===== src/rtl/pwm_sample_feeder.sv =====
// Sample feeder for the 8-bit PWM DAC: buffers producer samples in a FIFO and
// updates digital_value only on PWM period boundaries, once per sample interval.
//
// state | meaning
// IDLE  | disabled; FIFO flushed, counters and digital_value held at 0
// PRIME | accepting samples until PRIME_LEVEL entries are buffered
// RUN   | playback; head popped into digital_value on each sample_tick
module pwm_sample_feeder #(
  parameter int DEPTH          = 16,
  parameter int PRIME_LEVEL    = 4,
  parameter int SAMPLE_PERIODS = 1
) (
  input  logic                   clk,
  input  logic                   rst_n,
  input  logic                   enable,
  input  logic [7:0]             s_data,
  input  logic                   s_valid,
  output logic                   s_ready,
  output logic [7:0]             digital_value,
  output logic                   sample_tick,
  output logic [$clog2(DEPTH):0] fifo_level,
  output logic                   underrun,
  input  logic                   underrun_clr
);

  localparam int PW  = $clog2(DEPTH);
  localparam int LW  = PW + 1;
  localparam int PCW = (SAMPLE_PERIODS > 1) ? $clog2(SAMPLE_PERIODS) : 1;
  localparam logic [PCW-1:0] LAST_PERIOD = PCW'(SAMPLE_PERIODS - 1);

  typedef enum logic [1:0] {IDLE, PRIME, RUN} state_t;

  state_t          state, state_nx;
  logic [7:0]      mem [DEPTH];
  logic [PW-1:0]   wr_ptr, rd_ptr;
  logic [7:0]      phase;
  logic [PCW-1:0]  period;
  logic            push, pop, flush, fifo_empty;
  logic [LW-1:0]   level_nx;

  always_comb begin
    state_nx    = state;
    pop         = 1'b0;
    fifo_empty  = (fifo_level == '0);
    sample_tick = (state == RUN) && (phase == 8'hFF) && (period == LAST_PERIOD);
    case (state)
      IDLE:  if (enable) state_nx = PRIME;
      PRIME: if (fifo_level >= LW'(PRIME_LEVEL)) begin
               state_nx = RUN;
               pop      = 1'b1;
             end
      RUN:   if (sample_tick && !fifo_empty) pop = 1'b1;
      default: state_nx = IDLE;
    endcase
    // Disable wins everywhere: flush on the next edge and refuse the pending word.
    if (!enable) begin
      state_nx = IDLE;
      pop      = 1'b0;
    end
    flush    = !enable || (state == IDLE);
    push     = s_valid && s_ready && enable;
    level_nx = flush ? '0 : fifo_level + LW'(push) - LW'(pop);
  end

  always_ff @(posedge clk) begin
    if (push && !flush) mem[wr_ptr] <= s_data;
  end

  always_ff @(posedge clk or negedge rst_n) begin
    if (!rst_n) begin
      state         <= IDLE;
      fifo_level    <= '0;
      s_ready       <= 1'b0;
      wr_ptr        <= '0;
      rd_ptr        <= '0;
      digital_value <= 8'h00;
      phase         <= 8'h00;
      period        <= '0;
      underrun      <= 1'b0;
    end else begin
      state      <= state_nx;
      fifo_level <= level_nx;
      // Registered from next-state values so it never depends on s_valid.
      s_ready    <= (state_nx != IDLE) && (level_nx < LW'(DEPTH));
      if (flush) begin
        wr_ptr        <= '0;
        rd_ptr        <= '0;
        digital_value <= 8'h00;
        phase         <= 8'h00;
        period        <= '0;
      end else begin
        if (push) wr_ptr <= wr_ptr + PW'(1);
        if (pop) begin
          digital_value <= mem[rd_ptr];
          rd_ptr        <= rd_ptr + PW'(1);
        end
        if (state == RUN) begin
          phase <= phase + 8'd1;
          if (phase == 8'hFF)
            period <= (period == LAST_PERIOD) ? '0 : period + PCW'(1);
        end
      end
      if (sample_tick && fifo_empty) underrun <= 1'b1;
      else if (underrun_clr)         underrun <= 1'b0;
    end
  end

endmodule

===== config.mk =====
export PLATFORM = ihp-sg13g2
export DESIGN_NAME = pwm_sample_feeder
export DESIGN_NICKNAME = d
export VERILOG_FILES = /design/src/rtl/pwm_sample_feeder.sv
export SDC_FILE = /design/constraint.sdc
export NUM_CORES = 1
export LEC_CHECK = 0
export CAP_MARGIN = 40
export CORE_MARGIN = 25
export CORE_UTILIZATION = 43
export CTS_CLUSTER_DIAMETER = 30
export CTS_CLUSTER_SIZE = 6
export DETAILED_ROUTE_END_ITERATION = 8
export DONT_BUFFER_PORTS = 1
export SYNTH_ARGS = -nofsm -noshare
export SYNTH_HDL_FRONTEND = slang
export SYNTH_SLANG_ARGS = --single-unit
export TNS_END_PERCENT = 100

===== constraint.sdc =====
create_clock -name clk -period 1.35 [get_ports clk]
set_input_delay 0.0675 -clock clk [delete_from_list [all_inputs] [get_ports clk]]
set_output_delay 0.0675 -clock clk [all_outputs]
set_load 0.03 [all_outputs]

Word-level counts from Yosys, hierarchy flattened

Memory sizes are Yosys's and may differ from the RTL's.
Index checks and enable logic that the tools add are counted.

Memories: 1
Output and inout port bits: 16
Memory bits (read-only): 0
Logic and storage cells: 67
Register bits: 34
Input port bits: 13
Bits in writable memories: 128
Latch bits: 0

Equal/unequal tests: 3
Reduce and logical (&&, ||, !) cells: 21
$add $sub $neg: 6
Order comparisons: 2
Multiplexer cells: 24
Shift-type cells: 0
Bitwise logic cells: 1
Div/mod/pow operators: 0
$mul: 0

Memories:

| name | words | bits a word | rd ports | clocked after Yosys merged registers in | write ports | line | text |
|---|---|---|---|---|---|---|---|
| mem  | 16    | 8           | 1        | 0                                       | 1           | 34   | `logic [7:0] mem [DEPTH];` |

Operators with widths:

| operator                                                                            | number |
|---|---|
| 8-bit 2-to-1 mux                                                                    | 4 |
| 4-bit 2-to-1 mux                                                                    | 4 |
| 2-bit nonzero test                                                                  | 6 |
| 1-bit 2-to-1 mux                                                                    | 11 |
| 4-bit by 1-bit adder with 4-bit output, second input constant                       | 2 |
| 8-bit by 1-bit adder with 8-bit output, second input constant                       | 1 |
| 8-bit == test, second input constant                                                | 1 |
| 1-bit logical AND                                                                   | 8 |
| 2-bit one-hot mux with 3 select lines                                               | 1 |
| 5-bit by 1-bit adder with 5-bit output                                              | 1 |
| 5-bit by 3-bit greater-or-equal comparator with 1-bit output, second input constant | 1 |
| 5-bit logical NOT                                                                   | 1 |
| 5-bit < comparator, second input constant                                           | 1 |
| 5-bit 2-to-1 mux                                                                    | 1 |
| 5-bit by 1-bit subtractor with 5-bit output                                         | 1 |
| 2-bit 2-to-1 mux                                                                    | 2 |
| 1-bit logical NOT                                                                   | 3 |
| 2-bit by 1-bit == test with 1-bit output, second input constant                     | 1 |
| 2-bit == test, second input constant                                                | 1 |
| 2-bit logical NOT                                                                   | 1 |
| 1-bit one-hot mux with 2 select lines                                               | 1 |
| 2-bit AND reduction                                                                 | 1 |
| 1-bit adder, second input constant                                                  | 1 |
| 1-bit logical OR                                                                    | 1 |
| 1-bit inverter                                                                      | 1 |

Logic depth before layout (Yosys ltp)

Gate-level depths: netlist of the first run.

Depth after elaboration: 11
Mapped depth: 9
Gate-level depth less buffers: 6

Worst setup path before layout of the first run

Ideal clock, no wire load.

Kind: register -> register
Start: register fifo_level[2]
End: register s_ready
Arrival time: 1235 ps
Data required time: 1231 ps
Setup slack: -4 ps
Clock period less this slack: 1354 ps
Path buffers: 2
Library setup time: 119 ps
Stages on the path, launching flop included: 9
Path through: dfrbpq_1 buf_2 nor4_2 nand2_1 a21o_1 buf_8 a221oi_1 nor4_2 a21o_1

Longest elaborated chain between the ends: 10
Elaborated cells on any way between the ends: 17
Classes of those cells: add/sub (2); order compare (2); mux (8); reduce/logical (5)

Ends and longest elaborated chain:

| what                                                                                                 | line | text |
|---|---|---|
| start, declared                                                                                      | 21   | `output logic [$clog2(DEPTH):0] fifo_level,` |
| start signal, assigned                                                                               | 82   | `fifo_level <= level_nx;` |
| branches (longest 9 deep; another with 5-bit by 3-bit greater-or-equal comparator with 1-bit output) | n/a  |  |
| 1-bit logical AND (*)                                                                                | 84   | `s_ready <= (state_nx != IDLE) && (level_nx < LW'(DEPTH));` |
| end signal, assigned                                                                                 | 84   |  |
| end, declared                                                                                        | 18   | `output logic s_ready,` |

Mark *: on every way between the ends.
A chain may end at the register's enable or synchronous reset.

Worst setup path after layout of the first run

Start: register phase[3]
End: register s_ready

Longest elaborated chain between the ends: 11

Ends and longest elaborated chain:

| what                                        | line | text |
|---|---|---|
| start, declared                             | 36   | `logic [7:0] phase;` |
| start signal, assigned                      | 98   | `phase <= phase + 8'd1;` |
| 8-bit == test                               | 45   | `sample_tick = (state == RUN) && (phase == 8'hFF) && (period == LAST_PERIOD);` |
| 1-bit logical AND (2 in a row)              | 45   |  |
| 1-bit logical AND                           | 52   | `RUN: if (sample_tick && !fifo_empty) pop = 1'b1;` |
| 1-bit 2-to-1 mux                            | 52   |  |
| 1-bit one-hot mux with 2 select lines       | 46   | `case (state)` |
| 1-bit 2-to-1 mux                            | 56   | `if (!enable) begin` |
| 5-bit by 1-bit subtractor with 5-bit output | 62   | `level_nx = flush ? '0 : fifo_level + LW'(push) - LW'(pop);` |
| 5-bit 2-to-1 mux                            | 62   |  |
| 5-bit < comparator                          | 84   |  |
| 1-bit logical AND                           | 84   |  |

No other way between the ends.

==> impl_metrics.json, run 1 <==
{
  "placed_cells": 732,
  "clock_path_buffers": 3,
  "slew_headroom": 0.885,
  "grt_first_pass_wirelength_um": 39100,
  "clk_pin_slew_ps": 30,
  "ys_ff_latch": 161,
  "timing.max_cap.violations": 0,
  "fin_nets": 844,
  "p_comb_frac": 0.029,
  "drt-initial-drc-count": 244,
  "yosysTopAreaCell": "dfrbpq_1",
  "place_congestion": 0.453,
  "avgSynthCellArea_um2": 24.3,
  "power_switching_w": 0.00180,
  "layout_min_cycle_time_ps": 1310,
  "grt_max_degree": 34,
  "ant_nets": 0,
  "start_util": 0.440,
  "drv_slew": 0,
  "n_tap_cell": 0,
  "globalRoute.totalOverflow": 0,
  "clk_latency_ps": 370,
  "worstMarginPinSlew_ps": 289,
  "synth.distinct_cells": 34,
  "drt_pass1_iterations": 4,
  "post-place-ws_ps": -48.3,
  "seq_area_mm2": 0.00790,
  "placed_area_mm2": 0.0152,
  "cts_buffers": 49,
  "pwr-share-clk": 0.423,
  "irDropWorstVdd_mv": 9.17,
  "cp_max_fo": 3,
  "critical_path_class": "reg -> reg",
  "post-route-util": 0.539,
  "yosys-top-cells-count": "dfrbpq_1, mux2_1, buf_1, mux4_1, nand2_1",
  "fin_worst_skew_ps": 9.59,
  "setup_viol": 0,
  "synth.area.top_cells": "dfrbpq_1, mux2_1, mux4_1",
  "drc": 0,
  "power.share.switching": 0.149,
  "synth-main-ff-cell": "dfrbpq_1",
  "drive_gt1_frac": 0.125,
  "cp.arrival_ps": 1560,
  "finalWorstSetupSlack_ps": 41.6,
  "ys_seq_area_frac": 0.560,
  "rows": 47,
  "synthToLayoutAreaGrowth_pct": 22.6,
  "start_kind": "register",
  "cts_root_buf": "buf_8",
  "seqPwrFrac": 0.548,
  "leakage_nw": 1050,
  "die_area_mm2": 0.0534,
  "fmax_ghz": 0.764,
  "fillers": 1635,
  "postSynthCellCount": 581,
  "final_hold_viol_count": 0,
  "avgViaCountPerCell": 6.12,
  "min_period_over_period": 0.969,
  "hold_path_class": "in -> reg",
  "drv_fanout": 1,
  "coreArea_mm2": 0.0321,
  "multi_input_area_mm2": 0.00561,
  "io_pins": 29,
  "antenna_found_initial": 0,
  "dp_hpwl_um": 18000,
  "end_kind": "register",
  "yosysMostFrequentCell": "dfrbpq_1",
  "n_antenna_cell": 0,
  "dr_total_vias": 5080,
  "syn_area_mm2": 0.0141,
  "p_total_w": 0.0120,
  "die_w_um": 231,
  "fin_area_mm2": 0.0173,
  "htree_levels": 5,
  "die_h_um": 231,
  "cp_data_required_time_ps": 1610,
  "grt_usage": 0.0635,
  "port_buffers": 0,
  "outcome": "complete, but fails checks",
  "ys_warn_count": 1,
  "yosys.area.top_type_share": 0.560,
  "tritoncts": "built",
  "p_int_w": 0.0103,
  "first_global_vias": 5430,
  "rsz0062_at_grt": "yes",
  "finalWirelength_um": 25900,
  "p_per_area_mw_per_mm2": 697,
  "violations": "max-fanout violations",
  "cts.sink_count": 161,
  "final_cells": 830,
  "avgRoutedWirePerCell_um": 31.2
}
## area by class of cell
cell class	count	area share
clock buffers	49	0.0870
clock inverters	1	0.000315
inverters	9	0.00304
multi-input cells	349	0.325
flip-flops and latches	161	0.457
tie cells	128	0.0538
repair buffers	133	0.0738
## logic make-up after synthesis
logic type | share of synthesized area
mux | 0.277
flops | 0.560
simple gates | 0.0791
buf+inv | 0.0427
compound gates | 0.0309
xor+xnor | 0.0103
other cells | 0.000515
## layout by cell type, fill, tap and decap left out, types with 2 or more instances in the layout
cell type      Yosys  layout
nand2b_1           6       6
nor2b_1            5       5
buf_16             0      16
nand3_1           14      14
nor4_2             2       2
a21oi_2            2       3
dfrbpq_1         161     154
xor2_1             4       4
nor4_1             2       2
buf_1             47      87
inv_1              8       8
nor3_1             7       7
nand2_1           36      34
a21o_1             7       6
inv_2              1       2
mux2_1           131     131
and2_1             4       4
nand3b_1           3       3
nor3_2             2       2
a221oi_1           2       2
nor2_1            34      33
a21oi_1           10       9
tiehi              1     128
dlygate4sd3_1      0      11
or3_1              4       4
buf_8              5      39
a22oi_1            9       9
buf_4              2      11
dfrbpq_2           0       7
mux4_1            40      40
buf_2              7      18
o21ai_1           11      11
nand2_2            0       2
nand4_1            5       5
xnor2_1            6       6
## critical path, stage by stage, from the launching register on
cell and delay (ps):
dfrbpq_2 190, buf_8 70, nand4_1 130, or3_1 220
buf_1 100, nand3_1 40, nand4_1 150, mux2_1 170
a21o_1 120
## path summary, 6_finish.rpt
check / from / end / slack [ps] / depth (start not counted)
max: phase[3]$_DFFE_PN0P_ / s_ready$_DFF_PN0_ / 40 / 8
min: enable / fifo_level[4]$_DFF_PN0_ / 50 / 5
max reg2reg: phase[3]$_DFFE_PN0P_ / s_ready$_DFF_PN0_ / 40 / 8
min reg2reg: mem[1][7]$_DFFE_PP_ / mem[1][7]$_DFFE_PP_ / 310 / 1
max in group asynchronous: rst_n / state[1]$_DFF_PN0_ / 410 / 4
min in group asynchronous: rst_n / rd_ptr[2]$_DFFE_PN0P_ / 470 / 2
## state kept, by name, indices dropped and copies added (netlist names)
| register | cells |
|---|---|
| mem | 128 |
| state | 2 |
| rd_ptr | 4 |
| fifo_level | 5 |
| phase | 8 |
| underrun | 1 |
| s_ready | 1 |
| digital_value | 8 |
| wr_ptr | 4 |
## layer usage
| layer | GRT usage | routed length [µm] | vias to the layer above |
|---|---|---|---|
| Metal5 | 0 | 13 | - |
| Metal4 | 0.00153 | 594 | 2 |
| Metal3 | 0.100 | 11200 | 103 |
| Metal2 | 0.158 | 14100 | 2343 |
| Metal1 | - | - | 2632 |
## repair_timing
item | 4_1_cts | 5_1_grt
setup endpoints to repair | 10 | 123
endpoints found under the hold margin | 170 | 0
setup buffers | 2 | 11
gates resized for setup | 5 | 19
hold buffers | 11 | 0
pin swaps | 5 | 18
## power by group through the flow
stage | registers [W] | logic [W] | clock network [W]
3_5_place_dp | 0.00665 | 0.000253 | 0
2_1_floorplan | 0.00664 | 0.000245 | 0
3_3_place_gp | 0.00665 | 0.000250 | 0
4_1_cts | 0.00660 | 0.000326 | 0.00514
5_1_grt | 0.00660 | 0.000388 | 0.00537
6_report | 0.00660 | 0.000353 | 0.00509
## stage by stage
stage	setup TNS, ps	hold slack (ps)
detailed placement	-201	162
global placement	0	165
global route	-67.8	35.5
finish	0	52.0
CTS	-21.9	25.8
floorplan	0	165
(Power assumes the default switching activity.)
==> run 2, diff against run 1 <==
--- a/config.mk
+++ b/config.mk
@@ -12,6 +12,7 @@
 export CTS_CLUSTER_SIZE = 6
 export DETAILED_ROUTE_END_ITERATION = 8
 export DONT_BUFFER_PORTS = 1
+export HOLD_SLACK_MARGIN = 0.1
 export SYNTH_ARGS = -nofsm -noshare
 export SYNTH_HDL_FRONTEND = slang
 export SYNTH_SLANG_ARGS = --single-unit
==> impl_metrics.json, run 2 (synthesis results as in run 1) <==
{
  "outcome": "complete, but fails checks",
  "violations": "max-fanout violations",
  "first_global_vias": 5439,
  "final_cell_mix": "dfrbpq_1, mux2_1, tiehi, buf_1, mux4_1",
  "rows": 47,
  "slew_headroom": 0.885,
  "cts_root_buf": "buf_8",
  "critPathTopFamily": "simple AND/OR/NAND/NOR gates",
  "rsz0062_at_grt": "yes",
  "fmax_ghz": 0.757,
  "avgViaCountPerCell": 6.09,
  "die_area_mm2": 0.0534,
  "largest_register_ffs": 128,
  "final_hold_viol_count": 0,
  "cp_data_required_time_ps": 1610,
  "grt_first_pass_wirelength_um": 39200,
  "start_util": 0.440,
  "leakage_nw": 1050,
  "finalWorstSetupSlack_ps": 29.7,
  "p_comb_frac": 0.030,
  "grt_max_degree": 34,
  "r2r_setup_slack_ps": 30,
  "p_per_area_mw_per_mm2": 696,
  "die_w_um": 231,
  "r2r-end": "s_ready$_DFF_PN0_",
  "drt-initial-drc-count": 252,
  "antenna_found_initial": 0,
  "drt_pass1_iterations": 4,
  "coreArea_mm2": 0.0321,
  "end_kind": "register",
  "start_kind": "register",
  "crit_start": "phase[2]$_DFFE_PN0P_",
  "finalWirelength_um": 26000,
  "min_period_over_period": 0.978,
  "dp_hpwl_um": 18000,
  "final_cells": 836,
  "path_cells": "buf_1 > nand3_1 > or3_1 > buf_1 > nand3_1 > nand4_1 > mux2_1 > a21o_1",
  "fin_nets": 850,
  "clk_pin_slew_ps": 30,
  "synthToLayoutAreaGrowth_pct": 22.9,
  "critical_path_class": "reg -> reg",
  "cp.arrival_ps": 1580,
  "setup_viol": 0,
  "drive_gt1_frac": 0.124,
  "hold_depth": 3,
  "pwr-share-clk": 0.423,
  "cp.depth": 8,
  "drc": 0,
  "seqPwrFrac": 0.547,
  "cts_buffers": 49,
  "layout_min_cycle_time_ps": 1320,
  "n_tap_cell": 0,
  "slowest_delay_ps": 220,
  "io_pins": 29,
  "tritoncts": "built",
  "die_h_um": 231,
  "clk_latency_ps": 370,
  "irDropWorstVdd_mv": 6.73,
  "dr_total_vias": 5093,
  "seq_area_mm2": 0.00790,
  "drv_fanout": 1,
  "fillers": 1631,
  "reg2reg_depth": 8,
  "ant_nets": 0,
  "worstMarginPinSlew_ps": 288,
  "post-place-ws_ps": -48.3,
  "reg.largest.list": "mem (128), digital_value (8), phase (8)",
  "avgRoutedWirePerCell_um": 31.1,
  "crit_slowest_cell": "or3_1",
  "place_congestion": 0.453,
  "final_common_cell": "dfrbpq_1",
  "port_buffers": 0,
  "htree_levels": 5,
  "power.share.switching": 0.150,
  "placed_cells": 732,
  "multi_input_area_mm2": 0.00561,
  "power_switching_w": 0.00180,
  "clock_path_buffers": 3,
  "crit_path_end": "s_ready$_DFF_PN0_",
  "fin_worst_skew_ps": 10.4,
  "cp_max_fo": 4,
  "r2r-start": "phase[2]$_DFFE_PN0P_",
  "hold_path_class": "in -> reg",
  "p_int_w": 0.0103,
  "n_antenna_cell": 0,
  "globalRoute.totalOverflow": 0,
  "cts.sink_count": 161,
  "timing.max_cap.violations": 0,
  "crit_buf_inv": 2,
  "drv_slew": 0,
  "regMostFlops": "mem",
  "grt_usage": 0.0635
}
[run 2: changes by cell type in the layout (fill, tap and decap cells not counted), sizes merged]
cell	previous run	this run
buf	171	176
dlygate4sd3	11	12
[run 2: power by group through the flow]
stage	Clock [W]	Combinational (W)	Sequential (W)
6_report	0.00510	0.000356	0.00660
5_1_grt	0.00537	0.000392	0.00661
4_1_cts	0.00514	0.000329	0.00660
3_5_place_dp	0	0.000253	0.00665
3_3_place_gp	0	0.000250	0.00665
2_1_floorplan	0	0.000245	0.00664
[run 2: worst min-delay path by stage]
stage	startpoint	to	slack (ps)
6_report	underrun_clr	underrun$_DFFE_PN0P_	180
5_1_grt	underrun_clr	underrun$_DFFE_PN0P_	140
4_1_cts	underrun_clr	underrun$_DFFE_PN0P_	170
3_5_place_dp	enable	state[1]$_DFF_PN0_	160
3_3_place_gp	enable	state[1]$_DFF_PN0_	170
2_1_floorplan	rst_n	digital_value[0]$_DFFE_PN0P_	160
[run 2: final cells by class]
cell class | instances | area share
multi-input cells | 349 | 0.324
clock inverters | 1 | 0.000314
repair buffers | 139 | 0.0757
tie cells | 128 | 0.0536
flip-flops and latches | 161 | 0.456
inverters | 9 | 0.00304
clock buffers | 49 | 0.0869
[run 2: repair_timing]
action                                  CTS  global route
endpoints found under the hold margin   184             0
endpoints found under the setup margin   10           124
pin swaps                                 5            20
gates resized for setup                   5            18
hold buffers                             12             0
setup buffers                             2            16
[run 2: worst min-delay path: cells and delay by family]
kind,cells,cell delay (ps)
AOI/OAI and AO/OA,1,40
and+or+nand+nor,1,70
buffers and inverters,1,340
[run 2: routing by layer]
metal   GRT usage  wire length, µm
Metal5          0               14
Metal4    0.00145              470
Metal3      0.100            11200
Metal2      0.159            14300
[run 2: per-stage QoR]
step | utilization | total power, W | setup TNS (ps) | hold slack, ps | area (µm²)
3_5_place_dp | 0.475 | 0.00691 | -201 | 162 | 15200
4_1_cts | 0.529 | 0.0121 | -23.3 | 165 | 17000
3_3_place_gp | 0.475 | 0.00690 | 0 | 165 | 15200
2_1_floorplan | - | 0.00689 | 0 | 165 | 15000
6_report | 0.540 | 0.0121 | 0 | 182 | 17300
5_1_grt | 0.540 | 0.0124 | -79.5 | 145 | 17300
